Note: the PDK is modified. The flow below ran on IHP SG13G2 with a modified .lib file, in which the cells' delays, pin capacitances and power were randomly rescaled. The results are therefore not those of the original IHP SG13G2. The other PDK files (.lef, .gds, wire RC) are unchanged.

==> src/rtl/coded_mask_pkg.sv <==
// Shared types, constants and helpers for the coded-exposure mask generator.
package coded_mask_pkg;

   typedef enum logic [1:0] {
      REPEAT = 2'b00,
      SLIDE  = 2'b01,
      RANDOM = 2'b10,
      RSVD   = 2'b11
   } mode_t;

   typedef enum logic [1:0] {
      IDLE = 2'b00,
      FILL = 2'b01,
      RUN  = 2'b10
   } state_t;

   localparam logic [31:0] LFSR_POLY = 32'h8020_0003;

   // Number of active columns for a given resolution code.
   function automatic int unsigned active_cols(input logic [1:0] res, input int unsigned max_cols);
      return max_cols >> res;
   endfunction

endpackage

==> src/rtl/coded_mask_gen_lfsr.sv <==
// 32-bit right-shifting Galois LFSR; out_bit is the bit shifted out on a step.
module mask_lfsr
   import coded_mask_pkg::*;
(
   input  logic        clk,
   input  logic        rst,
   input  logic [31:0] seed,
   input  logic        load,
   input  logic        step,
   output logic        out_bit
);

   logic [31:0] lfsr_q;
   logic [31:0] lfsr_d;

   always_comb begin
      lfsr_d = lfsr_q;
      if (load) begin
         // An all-zero state would lock up, so it is replaced by 1.
         lfsr_d = (seed == 32'd0) ? 32'd1 : seed;
      end else if (step) begin
         lfsr_d = (lfsr_q >> 1) ^ (lfsr_q[0] ? LFSR_POLY : 32'd0);
      end
   end

   always_ff @(posedge clk or posedge rst) begin
      if (rst) begin
         lfsr_q <= 32'd1;
      end else begin
         lfsr_q <= lfsr_d;
      end
   end

   assign out_bit = lfsr_q[0];

endmodule

==> src/rtl/coded_mask_gen.sv <==
// Row-mask generator for the coded-exposure pixel array (repeat / slide / random).
// Random mode and its LFSR exist only when RANDOM_MASK_EN is defined.
module coded_mask_gen
   import coded_mask_pkg::*;
#(
   parameter int MAX_COLS = 64,
   parameter int PAT_MAX  = 32,
   parameter int ROW_W    = 16
) (
   input  logic                       clk,
   input  logic                       rst,
   input  logic                       clk_en,
   input  logic [1:0]                 cfg_res,
   input  logic [1:0]                 cfg_mode,
   input  logic [0:PAT_MAX-1]         cfg_pattern,
   input  logic [$clog2(PAT_MAX):0]   cfg_pattern_w,
   input  logic                       cfg_dir,
   input  logic [ROW_W-1:0]           cfg_rows,
   input  logic                       load,
   input  logic                       mask_ready,
   output logic                       mask_valid,
   output logic [0:MAX_COLS-1]        mask,
   output logic [ROW_W-1:0]           mask_row,
   output logic                       mask_last,
   output logic                       busy
);

   localparam int CI = $clog2(MAX_COLS);
   localparam int PI = $clog2(PAT_MAX);
   localparam logic [PI:0] W_MAX = (PI+1)'(PAT_MAX);

   state_t              state_q, state_d;
   mode_t               mode_q, mode_d;
   logic                dir_q, dir_d;
   logic [CI:0]         a_q, a_d;
   logic [PI:0]         w_q, w_d;
   logic [ROW_W-1:0]    rows_q, rows_d;
   logic [0:PAT_MAX-1]  pat_q, pat_d;
   logic [CI-1:0]       col_q, col_d;
   logic [PI-1:0]       pidx_q, pidx_d;
   logic [ROW_W-1:0]    row_q, row_d;
   logic                valid_q, valid_d;
   logic                last_q, last_d;
   logic [0:MAX_COLS-1] mask_q, mask_d;

   logic [CI-1:0]       last_col;
   logic [PI-1:0]       w_last;
   logic                fill_bit;
   logic [0:MAX_COLS-1] rot_r, rot_l;

   assign last_col = CI'(a_q - 1'b1);
   assign w_last   = PI'(w_q - 1'b1);

`ifdef RANDOM_MASK_EN
   logic lfsr_bit;

   mask_lfsr u_lfsr (
      .clk     (clk),
      .rst     (rst),
      .seed    (32'(cfg_pattern)),
      .load    (clk_en & load),
      .step    (clk_en & ~load & (state_q == FILL) & (mode_q == RANDOM)),
      .out_bit (lfsr_bit)
   );

   assign fill_bit = (mode_q == RANDOM) ? lfsr_bit : pat_q[pidx_q];
`else
   assign fill_bit = pat_q[pidx_q];
`endif

   // Rotation by one position confined to the active columns; inactive columns stay 0.
   for (genvar gi = 0; gi < MAX_COLS; gi++) begin : g_rot
      localparam int PREV = (gi + MAX_COLS - 1) % MAX_COLS;
      localparam int NEXT = (gi + 1) % MAX_COLS;
      logic in_range;
      logic at_last;
      assign in_range  = ((CI+1)'(gi) < a_q);
      assign at_last   = (CI'(gi) == last_col);
      assign rot_r[gi] = in_range & ((gi == 0) ? mask_q[last_col] : mask_q[PREV]);
      assign rot_l[gi] = in_range & (at_last ? mask_q[0] : mask_q[NEXT]);
   end

   always_comb begin
      state_d = state_q;
      mode_d  = mode_q;
      dir_d   = dir_q;
      a_d     = a_q;
      w_d     = w_q;
      rows_d  = rows_q;
      pat_d   = pat_q;
      col_d   = col_q;
      pidx_d  = pidx_q;
      row_d   = row_q;
      valid_d = valid_q;
      last_d  = last_q;
      mask_d  = mask_q;

      if (clk_en) begin
         if (load) begin
            unique case (cfg_mode)
               2'b01:   mode_d = SLIDE;
`ifdef RANDOM_MASK_EN
               2'b10:   mode_d = RANDOM;
`endif
               default: mode_d = REPEAT;
            endcase
            dir_d   = cfg_dir;
            a_d     = (CI+1)'(active_cols(cfg_res, MAX_COLS));
            if (cfg_pattern_w == '0) begin
               w_d = (PI+1)'(1);
            end else if (cfg_pattern_w > W_MAX) begin
               w_d = W_MAX;
            end else begin
               w_d = cfg_pattern_w;
            end
            rows_d  = (cfg_rows == '0) ? ROW_W'(1) : cfg_rows;
            pat_d   = cfg_pattern;
            col_d   = '0;
            pidx_d  = '0;
            row_d   = '0;
            valid_d = 1'b0;
            last_d  = (rows_d == ROW_W'(1));
            mask_d  = '0;
            state_d = FILL;
         end else begin
            unique case (state_q)
               FILL: begin
                  mask_d[col_q] = fill_bit;
                  pidx_d = (pidx_q == w_last) ? '0 : pidx_q + 1'b1;
                  col_d  = col_q + 1'b1;
                  if (col_q == last_col) begin
                     col_d   = '0;
                     valid_d = 1'b1;
                     state_d = RUN;
                  end
               end
               RUN: begin
                  if (valid_q && mask_ready) begin
                     if (last_q) begin
                        valid_d = 1'b0;
                        state_d = IDLE;
                     end else begin
                        row_d  = row_q + ROW_W'(1);
                        last_d = (row_d == rows_q - ROW_W'(1));
                        unique case (mode_q)
                           SLIDE: mask_d = dir_q ? rot_r : rot_l;
`ifdef RANDOM_MASK_EN
                           RANDOM: begin
                              // Next row is drawn fresh; LFSR carries on without reseed.
                              valid_d = 1'b0;
                              col_d   = '0;
                              pidx_d  = '0;
                              state_d = FILL;
                           end
`endif
                           default: ;
                        endcase
                     end
                  end
               end
               default: ;
            endcase
         end
      end
   end

   always_ff @(posedge clk or posedge rst) begin
      if (rst) begin
         state_q <= IDLE;
         mode_q  <= REPEAT;
         dir_q   <= 1'b0;
         a_q     <= (CI+1)'(MAX_COLS);
         w_q     <= (PI+1)'(1);
         rows_q  <= ROW_W'(1);
         pat_q   <= '0;
         col_q   <= '0;
         pidx_q  <= '0;
         row_q   <= '0;
         valid_q <= 1'b0;
         last_q  <= 1'b0;
         mask_q  <= '0;
      end else begin
         state_q <= state_d;
         mode_q  <= mode_d;
         dir_q   <= dir_d;
         a_q     <= a_d;
         w_q     <= w_d;
         rows_q  <= rows_d;
         pat_q   <= pat_d;
         col_q   <= col_d;
         pidx_q  <= pidx_d;
         row_q   <= row_d;
         valid_q <= valid_d;
         last_q  <= last_d;
         mask_q  <= mask_d;
      end
   end

   assign mask_valid = valid_q;
   assign mask       = mask_q;
   assign mask_row   = row_q;
   assign mask_last  = last_q;
   assign busy       = (state_q != IDLE);

endmodule

==> config.mk <==
export PLATFORM = ihp-sg13g2
export DESIGN_NAME = coded_mask_gen
export DESIGN_NICKNAME = d
export VERILOG_FILES = /design/src/rtl/coded_mask_pkg.sv /design/src/rtl/coded_mask_gen_lfsr.sv /design/src/rtl/coded_mask_gen.sv
export SDC_FILE = /design/constraint.sdc
export NUM_CORES = 1
export LEC_CHECK = 0
export BUFFER_PORTS_ARGS = -buffer_cell sg13g2_buf_2
export CORE_MARGIN = 24
export CORE_UTILIZATION = 53
export DETAILED_ROUTE_END_ITERATION = 8
export GPL_ROUTABILITY_DRIVEN = 0
export GPL_TIMING_DRIVEN = 0
export LIB_FILES = /design/modified/sg13g2_stdcell_typ_1p20V_25C.lib
export PLACE_DENSITY = 0.86
export SLEW_MARGIN = 20
export SYNTH_ARGS = -nofsm -noshare
export SYNTH_HDL_FRONTEND = slang
export SYNTH_SLANG_ARGS = --single-unit
export TNS_END_PERCENT = 50
==> constraint.sdc <==
create_clock -name clk -period 5.71 [get_ports clk]
set_input_delay 0.8565 -clock clk [delete_from_list [all_inputs] [get_ports clk]]
set_output_delay 0.8565 -clock clk [all_outputs]
set_load 0.01 [all_outputs]
==> ihp-sg13g2_excerpts/config.mk <==
# Excerpt of ihp-sg13g2/config.mk
# A value set with ?= is a default, which the design's own settings replace.
export DONT_USE_CELLS += \
sg13g2_lgcp_1 \
sg13g2_sighold \
sg13g2_slgcp_1 \
sg13g2_dfrbp_2
export IO_PLACER_V ?= Metal2
export IO_PLACER_H ?= Metal3
export CORE_MARGIN ?= 17.5
export PLACE_DENSITY ?= 0.65
export MIN_ROUTING_LAYER    ?= Metal2
export MAX_ROUTING_LAYER    ?= Metal5
==> ihp-sg13g2_excerpts/tech.lef <==
# Excerpt of ihp-sg13g2/lef/sg13g2_tech.lef
LAYER Metal1
  TYPE ROUTING ;
  DIRECTION HORIZONTAL ;
  PITCH 0.42 ;
  WIDTH 0.16 ;
END Metal1
LAYER Metal2
  TYPE ROUTING ;
  DIRECTION VERTICAL ;
  PITCH 0.48 ;
  WIDTH 0.20 ;
END Metal2
LAYER Metal3
  TYPE ROUTING ;
  DIRECTION HORIZONTAL ;
  PITCH 0.42 ;
  WIDTH 0.20 ;
END Metal3
LAYER Metal4
  TYPE ROUTING ;
  DIRECTION VERTICAL ;
  PITCH 0.48 ;
  WIDTH 0.20 ;
END Metal4
LAYER Metal5
  TYPE ROUTING ;
  DIRECTION HORIZONTAL ;
  PITCH 0.42 ;
  WIDTH 0.20 ;
END Metal5
# Excerpt of ihp-sg13g2/lef/sg13g2_stdcell.lef
SITE CoreSite
  CLASS CORE ;
  SIZE 0.48 BY 3.78 ;
END CoreSite
==> ihp-sg13g2_excerpts/setRC.tcl <==
# Excerpt of ihp-sg13g2/setRC.tcl
# kohm/um and pF/um, for estimates until the routed wires are extracted.
set_layer_rc -layer Metal2 -resistance 2.53519E-03 -capacitance 1.69121E-04
set_layer_rc -layer Metal3 -resistance 1.54329E-03 -capacitance 1.82832E-04
set_layer_rc -layer Metal4 -resistance 6.31424E-04 -capacitance 1.66454E-04
set_layer_rc -layer Metal5 -resistance 6.84051E-04 -capacitance 8.57431E-05
set_wire_rc -signal -resistance 2.07259E-03 -capacitance 1.73072E-04
set_wire_rc -clock -resistance 2.48603E-03 -capacitance 1.44812E-04
==> ihp-sg13g2_excerpts/modified/cells.lib <==
/* Modified .lib (not the original IHP SG13G2 values) */
/* An excerpt, not the whole library; the values are the modified ones that the flow read. Cells:
   for some kinds of gate, the type with the most total area after synthesis (run 1). It also covers
   part of the worst setup path after synthesis (run 1). Delay tables are given for some arcs of
   that path, cut to the rows and columns near its slews and loads. Of an arc's conditions, only
   those that set its delay on the path are kept. Further tables are examples, with their first few
   index points only. Everything else is left out. */
/* /design/modified/sg13g2_stdcell_typ_1p20V_25C.lib (modified) */
library (sg13g2_stdcell_typ_1p20V_25C) {
  delay_model : table_lookup;
  capacitive_load_unit (1,pf);
  leakage_power_unit : "1pW";
  time_unit : "1ns";
  voltage_unit : "1V";
  nom_voltage : 1.2;
  power_lut_template (POWER_7x7ds1) {
    variable_1 : input_transition_time;
    variable_2 : total_output_net_capacitance;
  }
  lu_table_template (TIMING_DELAY_7x7ds1) {
    variable_1 : input_net_transition;
    variable_2 : total_output_net_capacitance;
  }
  power_lut_template (passive_POWER_7x1ds1) {
    variable_1 : input_transition_time;
  }
  cell (sg13g2_a21oi_1) {
    area : 9.072;
    pin (Y) {
      direction : "output";
      function : "!((A1*A2)+B1)";
      timing () {
        related_pin : "A1";
        timing_sense : negative_unate;
        timing_type : combinational;
        cell_fall (TIMING_DELAY_7x7ds1) {
          index_1 ("0.174, 0.3294, 0.6408");
          index_2 ("0.001, 0.0234");
          values ( \
            "0.140723, 0.345442", \
            "0.181643, 0.440238", \
            "0.238759, 0.581676" \
          );
        }
      }
    }
    pin (A1) {
      direction : "input";
      capacitance : 0.00440032;
      rise_capacitance : 0.00435944;
      fall_capacitance : 0.0044412;
    }
    pin (A2) {
      direction : "input";
      capacitance : 0.00445226;
      rise_capacitance : 0.0045199;
      fall_capacitance : 0.00438461;
    }
    pin (B1) {
      direction : "input";
      capacitance : 0.0042023;
      rise_capacitance : 0.00430525;
      fall_capacitance : 0.00409937;
    }
  }
  cell (sg13g2_a221oi_1) {
    area : 14.5152;
    cell_leakage_power : 80.5066;
    pin (Y) {
      direction : "output";
      function : "!((A1*A2)+(B1*B2)+C1)";
    }
    pin (A1) {
      direction : "input";
      capacitance : 0.00433116;
      rise_capacitance : 0.00429422;
      fall_capacitance : 0.0043681;
    }
    pin (A2) {
      direction : "input";
      capacitance : 0.00438361;
      rise_capacitance : 0.00445411;
      fall_capacitance : 0.00431312;
    }
    pin (B1) {
      direction : "input";
      capacitance : 0.00426981;
      rise_capacitance : 0.00425767;
      fall_capacitance : 0.00428196;
    }
    pin (B2) {
      direction : "input";
      capacitance : 0.00441006;
      rise_capacitance : 0.00450447;
      fall_capacitance : 0.00431567;
    }
    pin (C1) {
      direction : "input";
      capacitance : 0.00416961;
      rise_capacitance : 0.00428272;
      fall_capacitance : 0.00405651;
    }
  }
  cell (sg13g2_and2_1) {
    area : 9.072;
    cell_leakage_power : 68.805;
    pin (X) {
      direction : "output";
      function : "(A*B)";
      timing () {
        related_pin : "B";
        timing_sense : positive_unate;
        timing_type : combinational;
        cell_rise (TIMING_DELAY_7x7ds1) {
          index_1 ("0.0186, 0.0966, 0.174, 0.3294");
          index_2 ("0.001, 0.0234");
          values ( \
            "0.103462, 0.203972", \
            "0.148602, 0.250264", \
            "0.179376, 0.282787", \
            "0.223765, 0.330862" \
          );
        }
      }
    }
    pin (A) {
      direction : "input";
      capacitance : 0.00244086;
      rise_capacitance : 0.0024426;
      fall_capacitance : 0.00243911;
    }
    pin (B) {
      direction : "input";
      capacitance : 0.00243468;
      rise_capacitance : 0.00248592;
      fall_capacitance : 0.00238343;
    }
  }
  cell (sg13g2_buf_1) {
    area : 7.2576;
    cell_leakage_power : 37.5078;
    pin (X) {
      direction : "output";
      function : "A";
    }
    pin (A) {
      direction : "input";
      capacitance : 0.00228602;
      rise_capacitance : 0.00231566;
      fall_capacitance : 0.00225639;
    }
  }
  cell (sg13g2_buf_2) {
    area : 9.072;
    pin (X) {
      direction : "output";
      function : "A";
      timing () {
        related_pin : "A";
        timing_sense : positive_unate;
        timing_type : combinational;
        cell_rise (TIMING_DELAY_7x7ds1) {
          index_1 ("0.0186, 0.0966, 0.174");
          index_2 ("0.001, 0.0468, 0.078");
          values ( \
            "0.0869059, 0.195613, 0.263449", \
            "0.144938, 0.255321, 0.323082", \
            "0.182486, 0.295165, 0.36303" \
          );
        }
      }
    }
    pin (A) {
      direction : "input";
      capacitance : 0.00264545;
      rise_capacitance : 0.00268963;
      fall_capacitance : 0.00260128;
    }
  }
  cell (sg13g2_dfrbpq_1) {
    area : 48.9888;
    cell_leakage_power : 245.048;
    pin (Q) {
      direction : "output";
      function : "IQ";
      timing () {
        related_pin : "CLK";
        timing_sense : non_unate;
        timing_type : rising_edge;
        cell_rise (TIMING_DELAY_7x7ds1) {
          index_1 ("0.0186, 0.0966");
          index_2 ("0.001, 0.0234");
          values ( \
            "0.146933, 0.208263", \
            "0.18225, 0.24412" \
          );
        }
      }
    }
    pin (CLK) {
      direction : "input";
      capacitance : 0.00310204;
      rise_capacitance : 0.00332567;
      fall_capacitance : 0.00284114;
      internal_power () {
        rise_power (passive_POWER_7x1ds1) {
          index_1 ("0.0186, 0.0966");
          values ( \
            "0.0142504, 0.013752" \
          );
        }
      }
    }
    pin (D) {
      direction : "input";
      capacitance : 0.00158997;
      rise_capacitance : 0.00157867;
      fall_capacitance : 0.00160129;
    }
    pin (RESET_B) {
      direction : "input";
      capacitance : 0.00569706;
      rise_capacitance : 0.00570818;
      fall_capacitance : 0.00568779;
    }
    ff (IQ,IQN) {
      clear : "RESET_B'";
      clocked_on : "CLK";
      next_state : "D";
    }
  }
  cell (sg13g2_inv_1) {
    area : 5.4432;
    cell_leakage_power : 26.4613;
    pin (Y) {
      direction : "output";
      function : "!(A)";
      timing () {
        related_pin : "A";
        timing_sense : negative_unate;
        timing_type : combinational;
        cell_rise (TIMING_DELAY_7x7ds1) {
          index_1 ("0.0186, 0.0966");
          index_2 ("0.001, 0.0234, 0.039");
          values ( \
            "0.034343, 0.141778, 0.213989", \
            "0.0665218, 0.212723, 0.287811" \
          );
        }
      }
    }
    pin (A) {
      direction : "input";
      capacitance : 0.00338359;
      rise_capacitance : 0.00344466;
      fall_capacitance : 0.00332254;
    }
  }
  cell (sg13g2_mux2_1) {
    area : 18.144;
    cell_leakage_power : 83.7553;
    pin (X) {
      direction : "output";
      function : "(!S*A0)+(S*A1)";
      timing () {
        related_pin : "A0";
        timing_sense : positive_unate;
        timing_type : combinational;
        cell_rise (TIMING_DELAY_7x7ds1) {
          index_1 ("0.0186, 0.0966");
          index_2 ("0.001, 0.0234");
          values ( \
            "0.101869, 0.192928", \
            "0.147661, 0.239148" \
          );
        }
      }
      internal_power () {
        related_pin : "S";
        rise_power (POWER_7x7ds1) {
          index_1 ("0.0186, 0.0966");
          index_2 ("0.001, 0.0234");
          values ( \
            "0.00907677, 0.00945737", \
            "0.00898543, 0.00934673" \
          );
        }
      }
    }
    pin (A0) {
      direction : "input";
      capacitance : 0.00294738;
      rise_capacitance : 0.00299239;
      fall_capacitance : 0.00290236;
    }
    pin (A1) {
      direction : "input";
      capacitance : 0.00305769;
      rise_capacitance : 0.00310251;
      fall_capacitance : 0.00301286;
    }
    pin (S) {
      direction : "input";
      capacitance : 0.00535333;
      rise_capacitance : 0.00540239;
      fall_capacitance : 0.00530427;
    }
  }
  cell (sg13g2_nand2_1) {
    area : 7.2576;
    cell_leakage_power : 28.436;
    pin (Y) {
      direction : "output";
      function : "!(A*B)";
      timing () {
        related_pin : "A";
        timing_sense : negative_unate;
        timing_type : combinational;
        cell_rise (TIMING_DELAY_7x7ds1) {
          index_1 ("0.0186, 0.0966, 0.174");
          index_2 ("0.001, 0.0234");
          values ( \
            "0.029079, 0.111181", \
            "0.0559432, 0.165777", \
            "0.0693495, 0.209034" \
          );
        }
      }
    }
    pin (A) {
      direction : "input";
      capacitance : 0.00360741;
      rise_capacitance : 0.00365955;
      fall_capacitance : 0.00355528;
    }
    pin (B) {
      direction : "input";
      capacitance : 0.00372265;
      rise_capacitance : 0.00387004;
      fall_capacitance : 0.00357525;
    }
  }
  cell (sg13g2_nor3_1) {
    area : 9.072;
    cell_leakage_power : 35.1811;
    pin (Y) {
      direction : "output";
      function : "!(A+B+C)";
      timing () {
        related_pin : "C";
        timing_sense : negative_unate;
        timing_type : combinational;
        cell_rise (TIMING_DELAY_7x7ds1) {
          index_1 ("0.0186, 0.0966, 0.174");
          index_2 ("0.001, 0.0234");
          values ( \
            "0.0775077, 0.360823", \
            "0.112698, 0.402301", \
            "0.135921, 0.445062" \
          );
        }
      }
    }
    pin (A) {
      direction : "input";
      capacitance : 0.00436592;
      rise_capacitance : 0.00430669;
      fall_capacitance : 0.00442514;
    }
    pin (B) {
      direction : "input";
      capacitance : 0.00438228;
      rise_capacitance : 0.00436834;
      fall_capacitance : 0.00439623;
    }
    pin (C) {
      direction : "input";
      capacitance : 0.0042032;
      rise_capacitance : 0.00431546;
      fall_capacitance : 0.00409094;
    }
  }
  cell (sg13g2_o21ai_1) {
    area : 9.072;
    cell_leakage_power : 44.324;
    pin (Y) {
      direction : "output";
      function : "!((A1+A2)*B1)";
      timing () {
        related_pin : "B1";
        timing_sense : negative_unate;
        timing_type : combinational;
        when : "(!A1 * A2)";
        cell_rise (TIMING_DELAY_7x7ds1) {
          index_1 ("0.0966, 0.174");
          index_2 ("0.001, 0.0234, 0.039");
          values ( \
            "0.0519917, 0.153146, 0.208708", \
            "0.0650128, 0.190788, 0.250901" \
          );
        }
      }
      internal_power () {
        related_pin : "B1";
        rise_power (POWER_7x7ds1) {
          index_1 ("0.0186, 0.0966, 0.174");
          index_2 ("0.001, 0.0234");
          values ( \
            "0.00153626, 0.00200214", \
            "0.00139714, 0.00178803", \
            "0.00153165, 0.00165681" \
          );
        }
      }
    }
    pin (A1) {
      direction : "input";
      capacitance : 0.00337155;
      rise_capacitance : 0.00346418;
      fall_capacitance : 0.00327892;
    }
    pin (A2) {
      direction : "input";
      capacitance : 0.0033406;
      rise_capacitance : 0.00352754;
      fall_capacitance : 0.00315366;
    }
    pin (B1) {
      direction : "input";
      capacitance : 0.00320963;
      rise_capacitance : 0.00329962;
      fall_capacitance : 0.00311964;
    }
  }
  cell (sg13g2_or3_1) {
    area : 12.7008;
    cell_leakage_power : 47.55;
    pin (X) {
      direction : "output";
      function : "(A+B+C)";
      timing () {
        related_pin : "A";
        timing_sense : positive_unate;
        timing_type : combinational;
        cell_rise (TIMING_DELAY_7x7ds1) {
          index_1 ("0.0186, 0.0966");
          index_2 ("0.001, 0.0234, 0.039");
          values ( \
            "0.0877967, 0.179788, 0.239234", \
            "0.143401, 0.235929, 0.29532" \
          );
        }
      }
    }
    pin (A) {
      direction : "input";
      capacitance : 0.0033725;
      rise_capacitance : 0.00338625;
      fall_capacitance : 0.00335876;
    }
    pin (B) {
      direction : "input";
      capacitance : 0.00328592;
      rise_capacitance : 0.00333369;
      fall_capacitance : 0.00323814;
    }
    pin (C) {
      direction : "input";
      capacitance : 0.003124;
      rise_capacitance : 0.00324921;
      fall_capacitance : 0.00299881;
    }
  }
  cell (sg13g2_xnor2_1) {
    area : 14.5152;
    cell_leakage_power : 114.913;
    pin (Y) {
      direction : "output";
      function : "!(A^B)";
      timing () {
        related_pin : "A";
        timing_sense : non_unate;
        timing_type : combinational;
        cell_rise (TIMING_DELAY_7x7ds1) {
          index_1 ("0.0186, 0.0966");
          index_2 ("0.001, 0.0234, 0.039");
          values ( \
            "0.0636434, 0.218106, 0.323326", \
            "0.0958672, 0.255742, 0.361388" \
          );
        }
      }
    }
    pin (A) {
      direction : "input";
      capacitance : 0.00539692;
      rise_capacitance : 0.00542878;
      fall_capacitance : 0.00536506;
    }
    pin (B) {
      direction : "input";
      capacitance : 0.00488478;
      rise_capacitance : 0.00490523;
      fall_capacitance : 0.00486433;
    }
  }
}
# results with the modified .lib
# --- Word level (Yosys, flattened, before mapping) ---
# Index checks and enable logic that the tools add are counted.
word_totals:
  output_inout_bits: 83
  reg_bits: 158
  mem_bits_ro: 0
  latch_bits: 0
  elab_cells: 418
  n_memories: 0
  ramBits: 0
classes:
  n_addsub: 6
  eq_ne: 76
  div: 0
  order_cmp: 69
  mux: 106
  mul: 0
  reduce_logical: 16
  n_bitwise: 131
  shifts: 1
ops:
  columns: ["operator", "count"]
  rows:
  - ["64-bit two-way mux", 5]
  - ["6-bit by 7-bit < comparator with 1-bit output, first input constant", 32]
  - ["6-bit == test, first input constant", 31]
  - ["1-bit bitwise AND", 128]
  - ["64-bit one-hot mux with 2 select lines", 1]
  - ["5-bit by 7-bit < comparator with 1-bit output, first input constant", 16]
  - ["5-bit by 6-bit == test with 1-bit output, first input constant", 16]
  - ["16-bit two-way mux", 5]
  - ["1-bit two-way mux", 77]
  - ["64-bit bitwise mux", 1]
  - ["4-bit by 7-bit < comparator with 1-bit output, first input constant", 8]
  - ["4-bit by 6-bit == test with 1-bit output, first input constant", 8]
  - ["3-bit by 7-bit < comparator with 1-bit output, first input constant", 4]
  - ["5-bit two-way mux", 5]
  - ["3-bit by 6-bit == test with 1-bit output, first input constant", 4]
  - ["6-bit two-way mux", 3]
  - ["16-bit by 1-bit adder with 16-bit output, second input constant", 1]
  - ["16-bit by 1-bit == test with 1-bit output, second input constant", 1]
  - ["16-bit == test", 1]
  - ["16-bit zero test", 1]
  - ["16-bit by 1-bit subtractor with 16-bit output, second input constant", 1]
  - ["3-bit inequality test, second input constant", 5]
  - ["7-bit >= comparator, second input constant", 2]
  - ["1-bit by 7-bit < comparator with 1-bit output, first input constant", 2]
  - ["32 further kinds", 47]

# --- Longest topological paths before layout ---
# Gate-level depths: netlist (run 1).
depth:
  ltp_word: 12
  ltp_mapped: 10

# --- Worst setup path before layout (run 1) ---
# No wires, ideal clock.
synth_path:
  path_kind: "input to register"
  from: "in load"
  to: "reg mask_q (netlist bit mask[11])"
  path_buffers: 4
  path_stages: 9
  setup_slack_ns: 3.206
  setup_time_ns: 0.139
  arrival_time_ns: 2.365
  path_cell_list: "buf_2 > a21oi_1 > o21ai_1 > and2_1 > buf_4 > buf_8 > buf_1 > a21oi_1 > nor3_1"
synth_via:
  elab_chain_cells: 2
synth_rtl:
  columns: ["element", "line_no", "text"]
  rows:
  - ["start: declaration", "coded_mask_gen.sv:19", "input logic load,"]
  - ["3-bit inequality test (no line) or 3-bit nonzero test (tied branches)", null, null]
  - ["5-bit AND reduction (no line)", null, null]
  - ["end signal: assignment", "coded_mask_gen.sv:195", "mask_q <= mask_d;"]
  - ["end: declaration", "coded_mask_gen.sv:44", "logic [0:MAX_COLS-1] mask_q, mask_d;"]
# Parallel ways exist; a longest one is shown, timed or not.
# A chain may end at the register's enable or synchronous reset.

# --- Worst setup path after layout (run 1) ---
layout_path:
  from: "reg pidx_q[0]"
  to: "reg mask_q (netlist bit mask[4])"
layout_via:
  elab_chain_cells: 7
layout_rtl:
  columns: ["element", "line_no", "text"]
  rows:
  - ["start: declaration", "coded_mask_gen.sv:40", "logic [PI-1:0] pidx_q, pidx_d;"]
  - ["start signal: assignment", "coded_mask_gen.sv:191", "pidx_q <= pidx_d;"]
  - ["5-bit inverter with 6-bit output (implied by the code)", "coded_mask_gen.sv:68", "assign fill_bit = pat_q[pidx_q];"]
  - ["1-bit binary-select mux with 5-bit select", "coded_mask_gen.sv:68", null]
  - ["1-bit two-way mux (implied by the code) (2 in a row)", "coded_mask_gen.sv:68", null]
  - ["64-bit bitwise mux", "coded_mask_gen.sv:128", "mask_d[col_q] = fill_bit;"]
  - ["64-bit one-hot mux with 2 select lines", "coded_mask_gen.sv:126", "unique case (state_q)"]
  - ["64-bit two-way mux", "coded_mask_gen.sv:99", "if (load) begin"]
# No other way between the ends. The select of a mux whose other input is x is not followed.

# --- Cells and area after synthesis (run 1), for the excerpt's cell types ---
synth_cell_usage:
  columns: ["cell_type", "count", "total_area_um2"]
  rows:
  - ["dfrbpq_1", 153, 7495.3]
  - ["mux2_1", 128, 2322.4]
  - ["o21ai_1", 111, 1007.0]
  - ["a221oi_1", 62, 899.9]
  - ["nand2_1", 123, 892.7]
  - ["a21oi_1", 93, 843.7]
  - ["nor3_1", 83, 753.0]
  - ["buf_1", 80, 580.6]
  - ["xnor2_1", 28, 406.4]
  - ["buf_2", 16, 145.2]
  - ["inv_1", 22, 119.8]
  - ["or3_1", 4, 50.8]
  - ["and2_1", 5, 45.4]
  - ["types not in the excerpt (27)", 202, 2608.9]
  - ["all cells", 1110, 18171.0]

# --- Cell delays on the worst setup path before layout (run 1) ---
# No wires, ideal clock.
synth_launch:
  path_kind: "input to register"
  port_arrival_ns: 0.8565
synth_path_arcs:
  columns: ["cell_type", "arc", "edge_in_out", "input_slew_ns", "load_pF", "cell_delay_ns", "out_arrival_ns"]
  rows:
  - ["buf_2", "A to X", "rise to rise", 0.0000, 0.0377, 0.1598, 1.0163]
  - ["a21oi_1", "B1 to Y", "rise to fall", 0.1334, 0.0100, 0.1373, 1.1536]
  - ["o21ai_1", "B1 to Y", "fall to rise", 0.1486, 0.0064, 0.0889, 1.2424]
  - ["and2_1", "B to X", "rise to rise", 0.1102, 0.0039, 0.1672, 1.4096]
  - ["buf_4", "A to X", "rise to rise", 0.0535, 0.0337, 0.1804, 1.5901]
  - ["buf_8", "A to X", "rise to rise", 0.0794, 0.0299, 0.1500, 1.7401]
  - ["buf_1", "A to X", "rise to rise", 0.0480, 0.0436, 0.2860, 2.0260]
  - ["a21oi_1", "A1 to Y", "rise to fall", 0.2871, 0.0041, 0.2042, 2.2302]
  - ["nor3_1", "C to Y", "fall to rise", 0.1434, 0.0016, 0.1345, 2.3647]
synth_path_end:
  arrival_time_ns: 2.3647
  t_required_ns: 5.5708
  setup_slack_ns: 3.2061

# results with the modified .lib
==> results of run 1 <==
[through the flow]
| stage | hold WS [ns] | cells |
|---|---|---|
| global route | 0.3330 | 1409 |
| finish | 0.3003 | 1409 |
| global placement | 0.2820 | 1254 |
| CTS | 0.2986 | 1409 |
| detailed placement | 0.2880 | 1353 |
| floorplan | 0.2689 | 1110 |
[metal layers]
layer	up-vias	routed length [um]
Metal1	4765	-
Metal2	4729	22540
Metal3	729	20970
Metal4	20	4768
Metal5	-	117
[synth_stat cells (12+ instances only)]
cell | count | area share [%]
sg13g2_a21oi_1 | 93 | 4.6
sg13g2_buf_2 | 16 | 0.80
sg13g2_nand3_1 | 30 | 1.5
sg13g2_nand4_1 | 12 | 0.72
sg13g2_mux2_1 | 128 | 13
sg13g2_nor3_1 | 83 | 4.1
sg13g2_dfrbpq_1 | 153 | 41
sg13g2_o21ai_1 | 111 | 5.5
sg13g2_inv_1 | 22 | 0.66
sg13g2_xnor2_1 | 28 | 2.2
sg13g2_nor2_1 | 29 | 1.2
sg13g2_a221oi_1 | 62 | 5.0
sg13g2_buf_1 | 80 | 3.2
sg13g2_nand2b_1 | 17 | 0.85
sg13g2_nand2_1 | 123 | 4.9
sg13g2_nor2b_1 | 13 | 0.65
[logic make-up after synthesis]
group           after synthesis  synth area share [%]
simple gates                366                 17.95
compound gates              281                 16.16
flops                       153                 41.25
mux                         138                 14.88
buf+inv                     134                 6.720
xor+xnor                     38                 3.035
[how the worst max path moves through the flow]
| stage | from | endpoint | slack [ns] | depth (start not counted) |
|---|---|---|---|---|
| final | pidx_q[0] | mask[4] | 1.58 | 12 |
| after global routing | pidx_q[0] | mask[27] | 1.31 | 12 |
| after CTS | pidx_q[0] | mask[4] | 1.64 | 12 |
| after detailed placement | load | mask[32] | 1.45 | 13 |
| after global placement | rst | mask[18] | 1.35 | 2 |
| after floorplan | rst | a_q[3] | 2.24 | 1 |
[registers in the layout (all words and copies together), names as in the netlist]
register	flops
state_q	2
mode_q	1
w_q	5
mask_row	16
pidx_q	5
a_q	4
mask	64
pat_q	32
col_q	6
mask_last	1
dir_q	1
rows_q	16
[worst reg2reg max path: cells and delay by family, from the launching register on]
family                 cells  stage delay [ns]
AND/OR/NAND/NOR            5             1.64
buffers and inverters      5             1.23
multiplexers               1             0.44
AO/OA/AOI/OAI              1             0.44
flip-flops                 1             0.21
[power by group]
part | internal [mW] | total, mW | switching (mW)
Combinational | 0.533 | 1.19 | 0.659
Sequential | 2.17 | 2.28 | 0.117
Clock | 0.876 | 1.28 | 0.399
Total | 3.58 | 4.75 | 1.18
[cell type report]
class,count,area (um^2)
Inverter,23,128.8
Clock inverter,7,38.10
Sequential cell,153,7495
Timing Repair Buffer,243,2025
Fill cell,1604,11790
Multi-Input combinational cell,823,9455
Buffer,111,1094
Clock buffer,49,1504
==> metrics.md, run 1 <==
| Metric | Value |
|---|---|
| Library cells used by synthesis | `40` |
| Cts bufs inserted | `between 40 and 50` |
| I/O pins | `147` |
| Setup crit end kind | `register` |
| Category of cells accounting for the largest share of critical-path delay | `simple AND/OR/NAND/NOR gates` |
| Sequential-to-total area share from yosys stat | `between 40% and 50%` |
| Register-to-Register Setup Slack | `around 1.6 ns` |
| Violations in the final reports | `max-fanout violations` |
| Total global routing overflow | `0` |
| Well tap count | `0` |
| Master cell of the clock root buffer | `sg13g2_buf_8` |
| Via count normalized by instance count | `7.270` |
| Net count after synthesis | `1174` |
| List of cells traversed by the critical path | `buf_16, buf_16, buf_1, mux4_1, nand2b_1, nand4_1, and4_2, buf_16, buf_1, nor3_2, a221oi_1, nor3_1` |
| Final design instance area without fill | `between 0.02 and 0.025 mm^2` |
| Crit-path most repeated cell | `sg13g2_buf_16` |
| Clk buf depth | `3` |
| Final Hold Vio Count | `0` |
| Vias in the first global route | `9902` |
| Netlist area before placement | `~0.018 mm^2` |
| Metal4 Usage GRT | `about 1.4%` |
| Worst Path Class, Setup | `register to register` |
| Power density over the cells | `218.6 mW/mm^2` |
| Gates resized, CTS repair | `0` |
| Seq cells post-synth | `153` |
| Post-synthesis average cell area | `16.37 um^2` |
| Number of buffer and inverter instances along the worst setup path | `5` |
| Yosys warnings | `1` |
| Final Core Density | `64.84%` |
| Setup crit start kind | `register` |
| Data arrival, critical path | `4.60 ns` |
| Worst Hold Class | `register to register` |
| Overall die height | `233.2 um` |
| Post-synthesis instance total | `~1100` |
| Initial antenna violation count | `0` |
| Half-perimeter wire length after placement | `about 36000 um` |
| Longest individual stage delay on the worst path | `~0.86 ns` |
| Final routed wire length divided by cell count | `34.34 um` |
| Number of input and output port buffers inserted | `about 140` |
| Logic depth of the worst register-to-register path | `12` |
| Top fanout value on the critical path | `8` |
| Hold buffers post-CTS | `0` |
| Number of cells on the worst hold path | `2` |
| CTS clk-pin slew, worst paths | `~0.040 ns` |
| Wire length of the first global-routing pass | `about 72000 um` |
| Commonest non-fill, non-tap cells in the layout | `sg13g2_buf_1, sg13g2_buf_2, sg13g2_dfrbpq_1` |
| Global routing Metal3 resource utilization | `~17%` |
| Post-route DRC | `0` |
| Area growth from synthesis to layout | `19.64%` |
| # clock sinks | `between 150 and 200` |
| Capture point of the worst reg-to-reg path | `mask[4]` |
| Max Clk Rate | `242.1 MHz` |
| Count of maximum capacitance violations | `0` |
| Commonest non-fill, non-tap cell in the layout | `sg13g2_buf_1` |
| Vias post-DR | `between 10000 and 15000` |
| Standard-cell row count | `48` |
| Number of optimization iterations in the first detailed-route pass | `5` |
| Worst hold endpoint | `mode_q[0]` |
| Commonest register cell after synthesis | `sg13g2_dfrbpq_1` |
| Static leakage power | `between 500 and 600 nW` |
| Pre-CTS setup slack | `around 1.5 ns` |
| DRT Wirelength | `a little under 50000 um` |
| Pin count of the biggest net entering global routing | `17` |
| Metal2 Track Usage GR | `28.42%` |
| Post CTS Setup Buffer Count | `0` |
| Total power | `between 4 and 5 mW` |
| Source-to-sink clock delay at the later pin of the worst-skew pair | `0.64 ns` |
| Crit path max-delay cell type | `sg13g2_nor3_2` |
| Std-Cell Core Area | `between 0.03 and 0.04 mm^2` |
| Total global routing track utilization | `11.51%` |
| Antenna-violating nets left | `0` |
| Die boundary width | `roughly 230 um` |
| Slew Limit Headroom | `63.27%` |
| Violation count after the first detailed-routing iteration | `roughly 840` |
| Final number of max-transition violations | `0` |
| Period Utilization, post-route | `between 70% and 80%` |
| Launch point of the worst reg-to-reg path | `pidx_q[0]` |
| Sum of negative setup slack | `0 ns` |
| Tmin final | `between 4 and 5 ns` |
| TritonCTS clock tree | `built` |
| Slew @ Worst Pin | `0.9210 ns` |
| Startpoint of the most critical hold path | `mode_q[0]` |
| Run status | `complete, but fails checks` |
| Fraction of layout instances using a drive strength above 1 | `between 10% and 20%` |
| Peak supply drop | `about 0.0055 V` |
| Placed instance area | `0.02020 mm^2` |
| Global routing's busiest layer | `Metal2` |
| Initial Utilization | `a little over half` |
| Setup repair after global routing missed its margin | `false` |
| Maximum level of the CTS H-tree | `5` |
| Total setup violations reported at the end of the flow | `0` |
| Ant. Diodes | `0` |
| Nets | `roughly 1500` |
| Fin Clk Skew | `0.008729 ns` |
| Max-fanout violation count | `1` |
| Data required time of the critical path | `about 6.2 ns` |
| Die area | `~0.054 mm^2` |
| Min setup slack post-route | `1.579 ns` |
No activity file was read; power rests on OpenSTA's default activity.
==> run 2: changes to the inputs <==
- CORE_UTILIZATION: 53 -> 59
- PLACE_DENSITY: 0.86 -> 0.91
- clock period: 5.71 -> 4.3 ns (I/O delays scaled with it)
# results with the modified .lib
==> metrics.md, run 2 (synthesis results as in run 1) <==
| Metric | Value |
|---|---|
| # clock sinks | `153` |
| Number of buffer and inverter instances along the worst setup path | `5` |
| Sum of negative setup slack | `0 ns` |
| Metal3 wire length | `around 21000 um` |
| Number of optimization iterations in the first detailed-route pass | `5` |
| Setup repair after global routing missed its margin | `false` |
| Slew @ Worst Pin | `0.8819 ns` |
| Crit-path most repeated cell | `sg13g2_buf_16` |
| Vias post-DR | `between 10000 and 15000` |
| Clk buf depth | `3` |
| Category of cells accounting for the largest share of critical-path delay | `simple AND/OR/NAND/NOR gates` |
| Wire length on Metal2 | `between 20000 and 25000 um` |
| Setup crit end kind | `register` |
| Violation count after the first detailed-routing iteration | `between 1000 and 1500` |
| I/O pins | `147` |
| Static leakage power | `401.8 nW` |
| Final routed wire length divided by cell count | `between 30 and 40 um` |
| Die boundary width | `approximately 220 um` |
| Via count normalized by instance count | `around 7.5` |
| Post-route DRC | `0` |
| Wire length of the first global-routing pass | `between 70000 and 80000 um` |
| Longest individual stage delay on the worst path | `0.86 ns` |
| Hold buffers post-CTS | `0` |
| Max-fanout violation count | `1` |
| Slew Limit Headroom | `between 60% and 70%` |
| Maximum level of the CTS H-tree | `5` |
| Critical Path Start | `pidx_q[0]` |
| Top fanout value on the critical path | `8` |
| Data arrival, critical path | `4.54 ns` |
| Cts bufs inserted | `between 40 and 50` |
| Initial antenna violation count | `0` |
| Post CTS Setup Buffer Count | `0` |
| Total global routing track utilization | `between 10% and 20%` |
| Number of cells in the finished layout apart from fillers | `1409` |
| Metal4 wire len | `about 6500 um` |
| Max Clk Rate | `approximately 250 MHz` |
| Run status | `complete, but fails checks` |
| Worst Hold Class | `primary input to register` |
| Peak supply drop | `0.008419 V` |
| Count of maximum capacitance violations | `0` |
| Antenna-violating nets left | `0` |
| Master cell of the clock root buffer | `sg13g2_buf_8` |
| Fin Clk Skew | `0.01802 ns` |
| Standard-cell row count | `45` |
| Power density over the cells | `roughly 300 mW/mm^2` |
| Pin count of the biggest net entering global routing | `17` |
| Std-Cell Core Area | `0.02980 mm^2` |
| CTS clk-pin slew, worst paths | `approximately 0.040 ns` |
| Launch point of the worst reg-to-reg path | `pidx_q[0]` |
| Total power | `6.348 mW` |
| Commonest non-fill, non-tap cell in the layout | `sg13g2_buf_1` |
| Nets | `approximately 1500` |
| DRT Wirelength | `slightly above 50000 um` |
| Violations in the final reports | `max-fanout violations` |
| Data required time of the critical path | `~4.8 ns` |
| Overall die height | `between 200 and 250 um` |
| Ant. Diodes | `0` |
| Vias in the first global route | `between 10000 and 15000` |
| Startpoint of the most critical hold path | `cfg_pattern[2]` |
| Crit path max-delay cell type | `sg13g2_nor3_2` |
| Flip-flop count of the largest register after layout | `64` |
| List of cells traversed by the critical path | `buf_16, buf_16, buf_1, mux4_1, nand2b_1, nand4_1, and4_2, buf_16, buf_1, nor3_2, a221oi_1, nor3_1` |
| Commonest non-fill, non-tap cells in the layout | `sg13g2_buf_1, sg13g2_buf_2, sg13g2_dfrbpq_1` |
| Final number of max-transition violations | `0` |
| Worst Path Class, Setup | `register to register` |
| Fraction of layout instances using a drive strength above 1 | `between 10% and 20%` |
| Initial Utilization | `60.97%` |
| Tmin final | `between 4 and 5 ns` |
| Die area | `between 0.04 and 0.05 mm^2` |
| Number of input and output port buffers inserted | `144` |
| Number of fill cells in the layout | `roughly 1200` |
| Gates resized, CTS repair | `0` |
| Total global routing overflow | `0` |
| Source-to-sink clock delay at the later pin of the worst-skew pair | `~0.64 ns` |
| Total setup violations reported at the end of the flow | `0` |
| Well tap count | `0` |
| Half-perimeter wire length after placement | `36080 um` |
| Period Utilization, post-route | `94.17%` |
| Area growth from synthesis to layout | `19.73%` |
| Inst Count DP | `roughly 1400` |
| TritonCTS clock tree | `built` |
| Final Hold Vio Count | `0` |
| Setup crit start kind | `register` |
==> run 2: cell types whose count changed in the layout (fill, tap and decap cells not counted) <==
cell	before	now
sg13g2_buf_1	179	178
sg13g2_buf_8	36	37
==> run 2: where the power goes <==
part	internal, mW	switching (mW)
Sequential	2.88	0.158
Clock	1.16	0.530
Combinational	0.711	0.907
Total	4.75	1.59
==> run 2: per-stage QoR <==
step | setup slack, ns | util, % | instance area [um^2] | hold WS [ns]
after detailed placement | 0.2964 | 67.75 | 20190 | 0.3065
final | 0.2507 | 73.00 | 21760 | 0.2646
after global routing | 0.07942 | 73.00 | 21760 | 0.2273
after CTS | 0.2277 | 72.93 | 21730 | 0.2383
after floorplan | 1.037 | - | 18170 | 0.2689
after global placement | 0.1807 | 65.36 | 19480 | 0.2856
==> run 2: layer usage <==
metal	up-vias	global-route usage [%]	part of all wire [%]
Metal1	4758	-	-
Metal2	4873	32.00	46
Metal3	942	19.19	41
Metal4	44	2.255	13
Metal5	-	0	0.47
==> run 2: worst reg2reg max path, stage delays in order (launching register included) <==
cell	delay [ns]
sg13g2_dfrbpq_1	0.20
sg13g2_buf_16	0.16
sg13g2_buf_16	0.12
sg13g2_buf_1	0.42
sg13g2_mux4_1	0.40
sg13g2_nand2b_1	0.12
sg13g2_nand4_1	0.16
sg13g2_and4_2	0.22
sg13g2_buf_16	0.14
sg13g2_buf_1	0.38
sg13g2_nor3_2	0.86
sg13g2_a221oi_1	0.49
sg13g2_nor3_1	0.23
==> run 2: path summary, 6_finish.rpt <==
| kind | end | slack (ns) | cells after the start |
|---|---|---|---|
| worst max-delay path | mask[1] | 0.25 | 12 |
| worst min-delay path | pat_q[2] | 0.26 | 2 |
| worst max register to register | mask[1] | 0.25 | 12 |
| worst min register to register | mode_q[0] | 0.32 | 2 |
| max in group asynchronous | mask[33] | 2.16 | 6 |
| min in group asynchronous | mask[9] | 0.75 | 3 |
==> run 2: final cells by class <==
type	instances	area, um^2	share of cell area (%)
Buffer	111	1094	5.029
Clock buffer	49	1504	6.914
Clock inverter	7	38.10	0.1751
Inverter	23	128.8	0.5921
Multi-Input combinational cell	823	9455	43.46
Sequential cell	153	7495	34.45
Timing Repair Buffer	243	2041	9.382
